**config.mk**
```make
export PLATFORM = asap7
export DESIGN_NAME = dogx_cic_decimator_flat
export DESIGN_NICKNAME = d
export VERILOG_FILES = /design/src/rtl/dogx_cic_decimator_if.sv /design/src/rtl/dogx_cic_decimator.sv /design/src/flat_wrapper.sv
export SDC_FILE = /design/constraint.sdc
export NUM_CORES = 1
export LEC_CHECK = 0
export ABC_AREA = 1
export BUFFER_PORTS_ARGS = -buffer_cell BUFx4_ASAP7_75t_R
export CELL_PAD_IN_SITES_DETAIL_PLACEMENT = 1
export CELL_PAD_IN_SITES_GLOBAL_PLACEMENT = 1
export CORE_MARGIN = 1
export CORE_UTILIZATION = 46
export CORNER = BC
export DETAILED_ROUTE_END_ITERATION = 6
export HOLD_SLACK_MARGIN = 8.0
export PLACE_DENSITY_LB_ADDON = 0.1
export RECOVER_POWER = 100
export SLEW_MARGIN = 30
export SYNTH_ARGS = -nofsm -noshare
export SYNTH_HDL_FRONTEND = slang
export SYNTH_SLANG_ARGS = --single-unit
export TNS_END_PERCENT = 100
```
**constraint.sdc**
```tcl
# times in ps, capacitances in fF
create_clock -name CLK_3M -period 570 [get_ports CLK_3M]
set_clock_uncertainty 15 [all_clocks]
set_input_delay 57 -clock CLK_3M [delete_from_list [all_inputs] [get_ports CLK_3M]]
set_output_delay 57 -clock CLK_3M [all_outputs]
set_load 5 [all_outputs]
```
**src/rtl/dogx_cic_decimator_if.sv**
```systemverilog
// Sample-stream bundle between the converter front end and the CIC decimator.
// The master drives samples in; the slave returns decimated PCM and the block phase.
interface dogx_cic_decimator_if #(
  parameter int unsigned IN_W  = 11,
  parameter int unsigned OUT_W = 16,
  parameter int unsigned DECIM = 64
);
  localparam int unsigned PH_W = $clog2(DECIM);

  logic signed [IN_W-1:0]  data_in;
  logic                    data_in_valid;
  logic signed [OUT_W-1:0] data_out;
  logic                    data_out_valid;
  logic [PH_W-1:0]         block_phase;

  modport master (
    output data_in,
    output data_in_valid,
    input  data_out,
    input  data_out_valid,
    input  block_phase
  );

  modport slave (
    input  data_in,
    input  data_in_valid,
    output data_out,
    output data_out_valid,
    output block_phase
  );
endinterface

```
**src/rtl/dogx_cic_decimator.sv**
```systemverilog
// Third-order CIC decimator (M=1) with round-half-up rescale to OUT_W.
// Optional DC blocker after the scaler when DOGX_CIC_DCBLOCK_EN is defined.
module dogx_cic_decimator #(
  parameter int unsigned IN_W      = 11,
  parameter int unsigned DECIM     = 64,
  parameter int unsigned OUT_W     = 16,
  parameter int unsigned DCB_SHIFT = 10
) (
  input logic                  CLK_3M,
  input logic                  reset,
  dogx_cic_decimator_if.slave  bus
);
  localparam int unsigned PH_W  = $clog2(DECIM);
  localparam int unsigned ACC_W = IN_W + 3 * PH_W;
  localparam int unsigned SH    = ACC_W - OUT_W;
  localparam logic [ACC_W:0] HALF = (ACC_W + 1)'(1) << (SH - 1);

  logic                    accept;
  logic                    phase_last;
  logic [PH_W-1:0]         phase_q;
  logic                    tick_q;
  logic signed [ACC_W-1:0] x_ext;
  logic signed [ACC_W-1:0] int1_q, int2_q, int3_q;
  logic signed [ACC_W-1:0] int1_d, int2_d, int3_d;
  logic signed [ACC_W-1:0] d1_q, d2_q, d3_q;
  logic signed [ACC_W-1:0] c0, c1, c2, c3;
  logic signed [ACC_W:0]   rnd_sum;
  logic signed [OUT_W:0]   rnd;
  logic signed [OUT_W-1:0] scaled;
  logic signed [OUT_W-1:0] out_q;
  logic                    out_valid_q;

  assign accept     = bus.data_in_valid;
  assign phase_last = (phase_q == PH_W'(DECIM - 1));
  assign x_ext      = {{(ACC_W - IN_W){bus.data_in[IN_W-1]}}, bus.data_in};

  // Integrators wrap modulo 2^ACC_W on purpose; the combs cancel the wrap exactly.
  always_comb begin
    int1_d = int1_q + x_ext;
    int2_d = int2_q + int1_d;
    int3_d = int3_q + int2_d;
  end

  always_comb begin
    c0 = int3_q;
    c1 = c0 - d1_q;
    c2 = c1 - d2_q;
    c3 = c2 - d3_q;
  end

  // Only the positive edge can overflow after adding the half LSB.
  always_comb begin
    rnd_sum = {c3[ACC_W-1], c3} + HALF;
    rnd     = rnd_sum[ACC_W:SH];
    scaled  = rnd[OUT_W-1:0];
    if (rnd[OUT_W] != rnd[OUT_W-1]) begin
      scaled = {1'b0, {(OUT_W - 1){1'b1}}};
    end
  end

  always_ff @(posedge CLK_3M or negedge reset) begin
    if (!reset) begin
      int1_q  <= '0;
      int2_q  <= '0;
      int3_q  <= '0;
      d1_q    <= '0;
      d2_q    <= '0;
      d3_q    <= '0;
      phase_q <= '0;
      tick_q  <= 1'b0;
    end else begin
      if (accept) begin
        int1_q  <= int1_d;
        int2_q  <= int2_d;
        int3_q  <= int3_d;
        phase_q <= phase_q + PH_W'(1);
      end
      tick_q <= accept & phase_last;
      if (tick_q) begin
        d1_q <= c0;
        d2_q <= c1;
        d3_q <= c2;
      end
    end
  end

`ifdef DOGX_CIC_DCBLOCK_EN
  localparam int unsigned YW = OUT_W + DCB_SHIFT + 2;

  logic signed [OUT_W-1:0] sc_q, xp_q;
  logic                    sc_vld_q;
  logic signed [OUT_W:0]   dx;
  logic signed [YW-1:0]    dx_ext, yf_q, yf_sum, yf_sat;
  logic                    unused_bits;

  // y_prev is kept with DCB_SHIFT fraction bits so the leak term does not truncate to zero.
  always_comb begin
    dx     = {sc_q[OUT_W-1], sc_q} - {xp_q[OUT_W-1], xp_q};
    dx_ext = {{(YW - OUT_W - 1){dx[OUT_W]}}, dx};
    yf_sum = (dx_ext <<< DCB_SHIFT) + yf_q - (yf_q >>> DCB_SHIFT);
    yf_sat = yf_sum;
    if (!((yf_sum[YW-1:OUT_W+DCB_SHIFT-1] == 3'b000) ||
          (yf_sum[YW-1:OUT_W+DCB_SHIFT-1] == 3'b111))) begin
      yf_sat = yf_sum[YW-1] ? {3'b111, {(OUT_W + DCB_SHIFT - 1){1'b0}}}
                            : {3'b000, {(OUT_W + DCB_SHIFT - 1){1'b1}}};
    end
  end

  always_ff @(posedge CLK_3M or negedge reset) begin
    if (!reset) begin
      sc_q        <= '0;
      sc_vld_q    <= 1'b0;
      xp_q        <= '0;
      yf_q        <= '0;
      out_q       <= '0;
      out_valid_q <= 1'b0;
    end else begin
      sc_vld_q    <= tick_q;
      out_valid_q <= sc_vld_q;
      if (tick_q) begin
        sc_q <= scaled;
      end
      if (sc_vld_q) begin
        xp_q  <= sc_q;
        yf_q  <= yf_sat;
        out_q <= yf_sat[OUT_W+DCB_SHIFT-1:DCB_SHIFT];
      end
    end
  end

  assign unused_bits = ^{rnd_sum[SH-1:0], yf_sat[DCB_SHIFT-1:0],
                         yf_sat[YW-1:OUT_W+DCB_SHIFT]};
`else
  logic unused_bits;

  always_ff @(posedge CLK_3M or negedge reset) begin
    if (!reset) begin
      out_q       <= '0;
      out_valid_q <= 1'b0;
    end else begin
      out_valid_q <= tick_q;
      if (tick_q) begin
        out_q <= scaled;
      end
    end
  end

  assign unused_bits = ^{rnd_sum[SH-1:0], 32'(DCB_SHIFT)};
`endif

  assign bus.data_out       = out_q;
  assign bus.data_out_valid = out_valid_q;
  assign bus.block_phase    = phase_q;
endmodule

```
**src/flat_wrapper.sv**
```systemverilog
// flat-port wrapper written by rule: the top's interface ports become plain ports
module dogx_cic_decimator_flat 
#(
  parameter int unsigned IN_W      = 11,
  parameter int unsigned DECIM     = 64,
  parameter int unsigned OUT_W     = 16,
  parameter int unsigned DCB_SHIFT = 10
)
  (CLK_3M, reset, bus_data_in, bus_data_in_valid, bus_data_out, bus_data_out_valid, bus_block_phase);
  dogx_cic_decimator_if #(.IN_W(IN_W), .OUT_W(OUT_W), .DECIM(DECIM)) bus_i ();
  input logic CLK_3M;
  input logic reset;
  input wire logic [$bits(bus_i.data_in)-1:0] bus_data_in;
  input wire logic [$bits(bus_i.data_in_valid)-1:0] bus_data_in_valid;
  output wire logic [$bits(bus_i.data_out)-1:0] bus_data_out;
  output wire logic [$bits(bus_i.data_out_valid)-1:0] bus_data_out_valid;
  output wire logic [$bits(bus_i.block_phase)-1:0] bus_block_phase;
  assign bus_i.data_in = bus_data_in;
  assign bus_i.data_in_valid = bus_data_in_valid;
  assign bus_data_out = bus_i.data_out;
  assign bus_data_out_valid = bus_i.data_out_valid;
  assign bus_block_phase = bus_i.block_phase;
  dogx_cic_decimator #(.IN_W(IN_W), .DECIM(DECIM), .OUT_W(OUT_W), .DCB_SHIFT(DCB_SHIFT)) u_core (.CLK_3M(CLK_3M), .reset(reset), .bus(bus_i));
endmodule
```
Word level (Yosys, flattened, before mapping)
Index checks and enable logic that the tools add are counted.

cells by class
  add/sub/neg operators = 8
  equal/unequal tests = 2
  multiplexer cells = 1
  bitwise logic cells = 1

operators with widths
  operator                  number
  $sub A29 B29 Y29          3
  $add A29 B29 Y29          2
  $add A29 B14 Y30 const B  1
  $add A29 B11 Y29          1
  $mux W16                  1
  $add A6 B1 Y6 const B     1
  $eq A6 B6 Y1 const B      1
  $and A1 B1 Y1             1
  $ne A1 B1 Y1              1

storage, ports and cells
  register bits after elaboration = 198
  bits of input ports = 14
  output and inout bits = 23

Logic depth before layout (Yosys ltp)
Gate-level depths: netlist (run 1).

  depth in word-level cells = 6
  depth in mapped cells = 34
  mapped depth without buffers = 34

Worst setup path after synthesis (run 1)
Ideal clock, no wire load.

  path type = reg-to-reg
  start = register u_core.int3_q[0], in the netlist u_core.c0[0]
  end = register u_core.out_q[10], in the netlist u_core.bus.data_out[10]
  library setup time = 15.0 ps
  arrival = 607.5 ps
  required time = 540.0 ps
  setup slack = -67.5 ps
  cell stages (with the launch flop) = 30
  clock period less this slack = 637.5 ps
  cell sequence = DFFASRHQNx1 > INVx1 > NOR2x1 > FAx1 > INVx1 > FAx1 > INVx1 > FAx1 > AND2x2 > INVx1 > OAI21x1 > AOI21x1 > OAI21x1 > NAND2x1 > OAI21x1 > AOI21x1 > OAI21x1 > INVx1 > NOR2x1 > OA21x2 > AOI211x1 > OA21x2 > FAx1 > XOR2x2 > AND3x1 > AOI211x1 > XNOR2x2 > AOI21x1 > BUFx6f > AOI21x1

between the ends
  word-level cells in the longest chain between the ends = 6

RTL lines
  element                   line                       RTL
  start: declaration        dogx_cic_decimator.sv:23   logic signed [ACC_W-1:0] int1_q, int2_q, int3_q;
  start signal: assignment  dogx_cic_decimator.sv:75   int3_q <= int3_d;
  $sub A29 B29 Y29          dogx_cic_decimator.sv:46   c1 = c0 - d1_q;
  named net u_core.c1[1]    dogx_cic_decimator.sv:26   logic signed [ACC_W-1:0] c0, c1, c2, c3;
  $sub A29 B29 Y29          dogx_cic_decimator.sv:47   c2 = c1 - d2_q;
  named net u_core.c2[27]   dogx_cic_decimator.sv:26
  $sub A29 B29 Y29          dogx_cic_decimator.sv:48   c3 = c2 - d3_q;
  $add A29 B14 Y30          dogx_cic_decimator.sv:53   rnd_sum = {c3[ACC_W-1], c3} + HALF;
  $ne A1 B1 Y1              dogx_cic_decimator.sv:56   if (rnd[OUT_W] != rnd[OUT_W-1]) begin
  $mux W16                  dogx_cic_decimator.sv:56
  end signal: assignment    dogx_cic_decimator.sv:143  out_q <= scaled;
  end: declaration          dogx_cic_decimator.sv:30   logic signed [OUT_W-1:0] out_q;

The timed path passes the listed nets, and every way through them passes these cells.
A chain may end at the register's enable or synchronous reset.

Final worst setup path (run 1)
  start = register u_core.int3_q[0], in the netlist u_core.c0[0]
  end = register u_core.out_q[12], in the netlist u_core.bus.data_out[12]

between the ends
  word-level cells in the longest chain between the ends = 6

RTL lines
  element                 line
  $sub A29 B29 Y29 (*)    dogx_cic_decimator.sv:46
  named net u_core.c1[1]  dogx_cic_decimator.sv:26
  $sub A29 B29 Y29 (*)    dogx_cic_decimator.sv:47
  $sub A29 B29 Y29 (*)    dogx_cic_decimator.sv:48
  $add A29 B14 Y30 (*)    dogx_cic_decimator.sv:53
  $ne A1 B1 Y1            dogx_cic_decimator.sv:56
  $mux W16 (*)            dogx_cic_decimator.sv:56

The timed path passes the listed nets; every way through them passes the cells marked *.

==> flow_summary_export.csv, run 1 <==
group,metric,value,unit
worst_hold_path,hp-start,"bus_data_in_valid",
clocking,htree_num_levels,4,
clocking,cts_max_path_buffers,2,
clocking,cts_num_sinks,198,
floorplan,floorplan.initialDensity,0.465,
timing,hold_viol_final,0,
synth,ys.flop_type,"DFFASRHQNx1",
run_status,violations,"setup timing",
drt,via_count,25191,
drt,viasPerCell,6.48,
cells_and_area,final_common_cell,"INVx1",
worst_hold_path,hold_path_class,"in2reg",
timing,max_slew.worst_pin.slew,243,ps
drt,drt_iter0_drc,305,
clocking,cts_made_buffers,17,
floorplan,rows,100,
timing,slew_headroom,0.240,
timing,worst_hold_slack,11.7,ps
synth,syn_area,341,um2
critical_path,endpoint_kind,"register",
critical_path,timing.rr.start,"u_core.c0[0]",
grt,grt_usage,0.104,
cells_and_area,layout_common_cells,"INVx1, BUFx3, NOR2x1, NAND2x1, AOI21x1",
timing,maxSlewViolCount,0,
critical_path,critPathRequiredTime,604,ps
synth,yosys_register_bits,198,
grt,grt_overflow_total,0,
synth,synthSimpleGateAreaFrac,0.302,
drt,routed_wirelength,7130,um
critical_path,cp-start-kind,"register",
drt,routedWlPerCell,1.84,um
clocking,cts_root_buf,"BUFx8",
synth,ys_warn_count,1,
drt,dr.pass1.iters,4,
grt,grt_pass1_vias,25510,
timing,setup_viol,16,
placement,io_buffers,36,
synth,syn_inst,2982,
placement,gp_congestion,0.566,
synth,synth_xor_area_frac,0.0885,
timing,timing.final.crit_share,1.04,
grt,grt_start_max_net_pins,81,
synth,avgSynthCellArea,0.114,um2
synth,synth_comb_area_leader,"simple AND/OR/NAND/NOR gates",
synth,synth_area_leaders,"DFFASRHQNx1, NOR2x1, AOI21x1, NAND2x1, OAI21x1",
synth,synth_fa_ha_area_frac,0.0148,
synth,yosysTopAreaCell,"DFFASRHQNx1",
critical_path,crit_fanout,4,
clocking,cts_tree,"done",
cells_and_area,diodes,0,
clocking,clk_latency,66,ps
critical_path,cp_common_cell,"AOI21x1",
synth,netlist.area_leader.share,0.220,
critical_path,max_stage_delay,46,ps
cells_and_area,syn_to_final_growth,18.7,%
timing,layout_setup_ws,-23.5,ps
critical_path,cp_slowest_cell,"DFFASRHQNx1",
drt,drc,0,
drt,ant_nets,0,
synth,synth-compound-area-share,0.289,
timing,max_freq,1680,MHz
clocking,path_clk_slew,16,ps
timing,setup-tns-final,-318,ps
cells_and_area,drive_gt1_frac,0.265,
cells_and_area,finalNetCount,3652,
floorplan,die-area,853,um2
placement,hpwl,5960,um
flow_run,max_cap_viol_count,0,
critical_path,crit_arrival,628,ps
critical_path,worstSetupPathType,"reg2reg",
timing,post-route-min-period,594,ps
run_status,outcome,"complete, but fails checks",
grt,grt_pass1_wl,12000,um
floorplan,io_pins,37,
synth,yosysSeqAreaShare,0.220,
critical_path,crit_start,"u_core.c0[0]",
floorplan,core,733,um2
timing,grt_setup_unrepaired,"true",
floorplan,dieHeight,29.2,um
floorplan,chipWidth,29.2,um
synth,async_flop_share,1.00,
synth,synth_cell_types,39,
[sequential cells by signal, indices dropped and copies added (netlist names)]
name	cells
u_core.bus.block_phase	6
u_core.c0	29
u_core.tick_q	1
u_core.d2_q	29
u_core.int2_q	29
u_core.d3_q	29
u_core.bus.data_out_valid	1
u_core.int1_q	29
u_core.bus.data_out	16
u_core.d1_q	29
[final cells by class]
type,instances,area (um2)
timing repair buffer,502,44.8
inverter,512,23.2
clock inverter,14,2.74
tap,251,7.32
sequential,198,75.1
fill,5733,329
clock buffer,18,5.48
tie,198,8.66
multi-input combinational,2194,237
[worst max-delay path, delay by kind of cell, from the launching register on]
family | cells | cell delay (ps)
flops | 1 | 46
xor+xnor | 2 | 49
buf+inv | 8 | 111
fa+ha+maj | 3 | 92
compound gates | 8 | 91
simple gates | 12 | 167
[routing by layer]
metal,wire (um),global-route usage,up-vias
M7,0,0,-
M2,2810,0.229,14139
M5,60,0.0121,0
M3,4020,0.241,506
M6,0,0,0
M4,251,0.0139,54
M1,-,-,10492
[cell families (layout without fill, tap and decap cells)]
logic type | count (synthesis) | count (layout)
AOI/OAI and AO/OA | 901 | 901
xor gates and xnor gates | 188 | 188
adders and majority gates | 30 | 30
buffers and inverters | 589 | 1046
DFF | 198 | 198
other | 1 | 198
and+or+nand+nor | 1075 | 1075
[stage by stage]
step | instances | setup WS [ps] | utilization | cell area, um2
2_1_floorplan | 3179 | -62.3 | - | 350
3_3_place_gp | 3797 | -19.4 | 0.533 | 391
3_5_place_dp | 3797 | -27.9 | 0.533 | 391
4_1_cts | 3858 | -24.8 | 0.548 | 402
5_1_grt | 3887 | -50.6 | 0.551 | 404
6_report | 3887 | -23.5 | 0.551 | 404
[worst paths after layout]
check | slack [ps] | cells after the start | endpoint
hold / removal | 12 | 3 | u_core.bus.block_phase[0]
min in group asynchronous | 24 | 3 | u_core.d2_q[5]
setup / recovery | -24 | 33 | u_core.bus.data_out[12]
setup reg to reg | -24 | 33 | u_core.bus.data_out[12]
hold reg to reg | 23 | 1 | u_core.bus.data_out[15]
max in group asynchronous | 375 | 4 | u_core.int1_q[20]
[synthesized netlist by cell type (15+ instances only)]
library cell	instances
AND2x2	92
AND3x1	28
AO21x1	225
AOI21x1	326
BUFx2	64
DFFASRHQNx1	198
FAx1	15
INVx1	486
INVx2	20
MAJx2	15
NAND2x1	379
NAND3x1	67
NOR2x1	442
NOR3x1	29
OA21x2	48
OAI21x1	284
XNOR2x2	58
XOR2x2	130
[what timing repair did]
item | in CTS | in global routing
hold buffers | 3 | 1
setup buffers | 25 | 24
gates cloned | 1 | 0
endpoints found under the hold margin | 25 | 2
gates resized for setup | 7 | 9
pin swaps | 32 | 47
setup endpoints to repair | 16 | 23
Power of run 1 is not shown: default switching activity piles up to over one toggle a cycle in this logic, so the estimate is an artifact.
==> run 2, diff against run 1 <==
CORE_UTILIZATION = 25   (was 46)
clock period = 534 ps   (was 570 ps; I/O delays follow)
==> run 2 against run 1 <==
  * The flow still finishes with violations (setup timing)
  * Global-route usage down 3.7 points
  * Register-to-register slack worse by 29 ps
  * Worst hold slack better by 12 ps
  * Wire length up 13%
  * Final area up 8.6%
  * Worst setup slack worse by 29 ps
  * Critical path depth down 1
  * Highest routed layer unchanged
  * Die area up 77%
  * Core utilization down 23 points
  * Final cell count up 11%
  * Non-clock buffer count up 355
==> flow_summary_export.csv, run 2 (synthesized netlist as in run 1, its figures left out) <==
group,metric,value,unit
placement,io_buffers,36,
timing,post-route-min-period,586,ps
cells_and_area,layout_common_cells,"BUFx3, INVx1, NOR2x1, NAND2x1, AOI21x1",
clocking,path_clk_slew,13,ps
grt,grt_overflow_total,0,
floorplan,core,1350,um2
cells_and_area,fin_area,439,um2
grt,grt_usage,0.0665,
flow_run,max_cap_viol_count,0,
critical_path,worstSetupPathType,"reg2reg",
drt,drc,0,
clocking,cts_root_buf,"BUFx8",
floorplan,dieHeight,38.9,um
timing,layout_setup_ws,-52.3,ps
cells_and_area,diodes,0,
timing,max_slew.worst_pin.slew,250,ps
clocking,cts_tree,"done",
drt,dr.pass1.iters,4,
critical_path,cp-start-kind,"register",
clocking,cts_max_path_buffers,2,
floorplan,io_pins,37,
critical_path,max_stage_delay,46,ps
worst_hold_path,hold_path_class,"reg2reg",
timing,timing.final.crit_share,1.10,
floorplan,chipWidth,38.9,um
cells_and_area,finalNetCount,4007,
timing,maxSlewViolCount,0,
drt,wl_m4,190,um
cells_and_area,final_common_cell,"BUFx3",
drt,routedWlPerCell,1.85,um
clocking,clk_latency,67,ps
run_status,violations,"setup timing",
placement,dpl_cell_area,425,um2
critical_path,cp_slowest_cell,"DFFASRHQNx1",
grt,grt_start_max_net_pins,100,
timing,max_freq,1710,MHz
run_status,outcome,"complete, but fails checks",
placement,hpwl,6800,um
critical_path,crit_fanout,8,
floorplan,floorplan.initialDensity,0.252,
drt,routed_wirelength,8030,um
timing,setup_viol,18,
grt,grt_pass1_vias,26849,
critical_path,critPathTopFamily,"compound AO/OA/AOI/OAI gates",
timing,worst_hold_slack,24.1,ps
cells_and_area,regArea,75.1,um2
timing,setup-tns-final,-804,ps
critical_path,endpoint_kind,"register",
floorplan,rows,136,
critical_path,crit_arrival,631,ps
drt,viasPerCell,6.03,
clocking,cts_num_sinks,198,
drt,ant_nets,0,
drt,via_count,26136,
timing,slew_headroom,0.219,
timing,hold_viol_final,0,
clocking,cts_made_buffers,17,
drt,wl_m2,3470,um
critical_path,critPathRequiredTime,579,ps
drt,drt_iter0_drc,296,
floorplan,die-area,1510,um2
critical_path,crit_buf_inv,8,
timing,grt_setup_unrepaired,"true",
cells_and_area,fillerInstances,8194,
placement,gp_congestion,0.558,
clocking,htree_num_levels,4,
cells_and_area,syn_to_final_growth,28.9,%
drt,m3_length,4290,um
cells_and_area,drive_gt1_frac,0.336,
cells_and_area,multi_input_area,238,um2
grt,grt_pass1_wl,13200,um
## run 2: cell types whose count changed in the layout (fill, tap and decap cells not counted), moves of 5 or more
cell     previous run  this run
INVx1             471       460
NAND2x2            10        15
NAND2x1           377       372
INVx2              34        44
BUFx3             439       770
BUFx6f             11        32
## run 2: what timing repair did
action / CTS / global route
endpoints found under the hold margin: 47 / 0
resized for setup: 14 / 21
endpoints found under the setup margin: 27 / 28
gates cloned: 1 / 0
hold buffers: 6 / 0
pin swaps: 89 / 76
setup buffers: 25 / 29
## run 2: final cells by class
cell class,count,area share
clock buffer,20,0.0131
multi-input combinational,2194,0.541
clock inverter,12,0.00302
tie,198,0.0197
tap,341,0.0226
timing repair buffer,857,0.176
inverter,512,0.0532
sequential,198,0.171
## run 2: stage by stage
| step | instances | util | setup slack (ps) |
|---|---|---|---|
| after floorplan | 3179 | - | -98.3 |
| after global placement | 4237 | 0.314 | -65.8 |
| after detailed placement | 4237 | 0.314 | -73.1 |
| after CTS | 4301 | 0.322 | -61.1 |
| after global routing | 4332 | 0.324 | -82.1 |
| final | 4332 | 0.324 | -52.3 |
## run 2: path summary, 6_finish.rpt
path,cells after the start,to,slack (ps),start
max in group asynchronous,4,u_core.int2_q[24],336,reset
setup reg to reg,32,u_core.bus.data_out[1],-52,u_core.c0[0]
min in group asynchronous,3,u_core.d3_q[13],29,reset
setup / recovery,32,u_core.bus.data_out[1],-52,u_core.c0[0]
hold / removal,1,u_core.bus.data_out[15],24,u_core.bus.data_out[15]
hold reg to reg,1,u_core.bus.data_out[15],24,u_core.bus.data_out[15]
## run 2: per-layer routing
layer  share of wire  vias to the layer above  global-route usage
M4             0.024                       51              0.0115
M6                 0                        0                   0
M7                 0                        -                   0
M1                 -                    11200                   -
M2              0.43                    14553               0.151
M3              0.53                      332               0.148
M5             0.010                        0             0.00962
Power of run 2 is left out for the same reason.
==> run 3, diff against run 2 <==
ABC_CLOCK_PERIOD_IN_PS = 534   (was default)
SETUP_SLACK_MARGIN = 30.0   (was default)
==> run 3 against run 2 <==
  * The run still ends with setup timing unresolved
  * Largest cell class unchanged
  * Final area decreased by 0.19%
  * Worst hold slack got worse by 7.1 ps
  * Critical endpoint is now u_core.bus.data_out[3]
  * Critical path depth decreased by 2
  * Critical path type unchanged
  * Die area unchanged
  * Flip-flop and latch count unchanged
  * Highest routed layer unchanged
  * Fmax increased by 0.45%
==> flow_summary_export.csv, run 3 (synthesized netlist as in run 1, its figures left out) <==
group,metric,value,unit
placement,pre_cts_slack,-70.3,ps
drt,dr.pass1.iters,3,
floorplan,dieHeight,38.9,um
grt,grt_overflow_total,0,
timing,maxSlewViolCount,0,
critical_path,worstReg2RegEnd,"u_core.bus.data_out[3]",
timing,timing.final.crit_share,1.09,
timing,setup_viol,17,
floorplan,floorplan.initialDensity,0.252,
worst_hold_path,holdPathStages,4,
drt,wl_m4,150,um
drt,routed_wirelength,8030,um
critical_path,cp_common_cell,"OAI21x1",
critical_path,crit_start,"u_core.c0[0]",
critical_path,timing.rr.start,"u_core.c0[0]",
timing,layout_setup_ws,-49.7,ps
cells_and_area,layout_common_cells,"BUFx3, INVx1, NOR2x1, NAND2x1, AOI21x1",
critical_path,ff2ff_path_depth,30,
floorplan,chipWidth,38.9,um
run_status,outcome,"complete, but fails checks",
run_status,violations,"setup timing",
floorplan,rows,136,
grt,grt_pass1_vias,26761,
drt,m3_length,4310,um
timing,worst_hold_slack,16.9,ps
grt,grt_use_m3,0.148,
clocking,htree_num_levels,4,
drt,drc,0,
critical_path,cp-start-kind,"register",
grt,m4_usage,0.00987,
clocking,cts_num_sinks,198,
drt,wl_m2,3470,um
cells_and_area,fillerInstances,8117,
clocking,path_clk_slew,15,ps
placement,io_buffers,36,
critical_path,crit_arrival,619,ps
critical_path,regToRegSetupSlack,-50,ps
placement,gp_congestion,0.549,
drt,drt_iter0_drc,304,
timing,max_freq,1710,MHz
flow_run,max_cap_viol_count,0,
grt,grt_pass1_wl,13200,um
timing,post-route-min-period,584,ps
timing,slew_headroom,0.195,
drt,ant_nets,0,
timing,hold_viol_final,0,
grt,grt_usage,0.0664,
grt,grt_start_max_net_pins,100,
critical_path,crit_fanout,8,
grt,m2_usage,0.150,
cells_and_area,fin_area,438,um2
placement,dpl_cell_area,426,um2
critical_path,max_stage_delay,46,ps
critical_path,endpoint,"u_core.bus.data_out[3]",
floorplan,io_pins,37,
drt,routedWlPerCell,1.85,um
clocking,cts_root_buf,"BUFx8",
grt,top_usage_layer,"M2",
clocking,cts_max_path_buffers,2,
cells_and_area,drive_gt1_frac,0.334,
cells_and_area,final_common_cell,"BUFx3",
clocking,cts_made_buffers,17,
critical_path,critPathRequiredTime,569,ps
drt,viasPerCell,6.01,
floorplan,core,1350,um2
timing,grt_setup_unrepaired,"true",
clocking,clk_latency,68,ps
drt,via_count,26044,
cells_and_area,diodes,0,
critical_path,worstSetupPathType,"reg2reg",
worst_hold_path,hold_path_class,"in2reg",
cells_and_area,finalNetCount,4008,
cells_and_area,syn_to_final_growth,28.6,%
critical_path,cp_slowest_cell,"DFFASRHQNx1",
clocking,cts_tree,"done",
placement,hpwl,6840,um
critical_path,endpoint_kind,"register",
floorplan,die-area,1510,um2
timing,max_slew.worst_pin.slew,258,ps
-- run 3: cell type report --
type	count	area, um2	area share
Clock buffer	18	5.48	0.0125
Clock inverter	14	1.81	0.00413
Inverter	512	23.3	0.0532
Multi-Input combinational cell	2194	238	0.542
Sequential cell	198	75.1	0.171
Tap cell	341	9.94	0.0227
Tie cell	198	8.66	0.0198
Timing Repair Buffer	858	76.3	0.174
-- run 3: worst max-delay path, delay by kind of cell, from the launching register on --
kind            cells  cell delay, ps
compound gates     13             200
xor+xnor            1              27
fa+ha+maj           4              88
buf+inv             7             119
flops               1              46
simple gates        5              61
-- run 3: worst min path at each step --
stage / to / from
3_3_place_gp: u_core.bus.data_out[15] / u_core.bus.data_out[15]
5_1_grt: u_core.bus.block_phase[0] / bus_data_in_valid
6_report: u_core.int1_q[1] / bus_data_in[1]
2_1_floorplan: u_core.bus.block_phase[0] / reset
3_5_place_dp: u_core.bus.data_out[15] / u_core.bus.data_out[15]
4_1_cts: u_core.bus.block_phase[0] / bus_data_in_valid
-- run 3: routing by layer --
| metal | share of wire | up-vias |
|---|---|---|
| M6 | 0 | 0 |
| M3 | 0.54 | 268 |
| M1 | - | 11202 |
| M5 | 0.012 | 0 |
| M2 | 0.43 | 14509 |
| M4 | 0.019 | 65 |
| M7 | 0 | - |
-- run 3: what timing repair did --
| item | in CTS | in global routing |
|---|---|---|
| endpoints found under the hold margin | 34 | 0 |
| setup endpoints to repair | 32 | 35 |
| gates resized for setup | 14 | 12 |
| gates cloned | 1 | 0 |
| setup buffers | 22 | 26 |
| hold buffers | 5 | 0 |
| pin swaps | 77 | 62 |
-- run 3: metrics by stage --
| stage | utilization | std cells | TNS, ps |
|---|---|---|---|
| 4_1_cts | 0.322 | 4304 | -984 |
| 5_1_grt | 0.324 | 4333 | -1433 |
| 3_3_place_gp | 0.314 | 4242 | -1230 |
| 3_5_place_dp | 0.314 | 4244 | -1372 |
| 2_1_floorplan | - | 3179 | -1628 |
| 6_report | 0.324 | 4333 | -755 |
Power of run 3 is left out for the same reason.
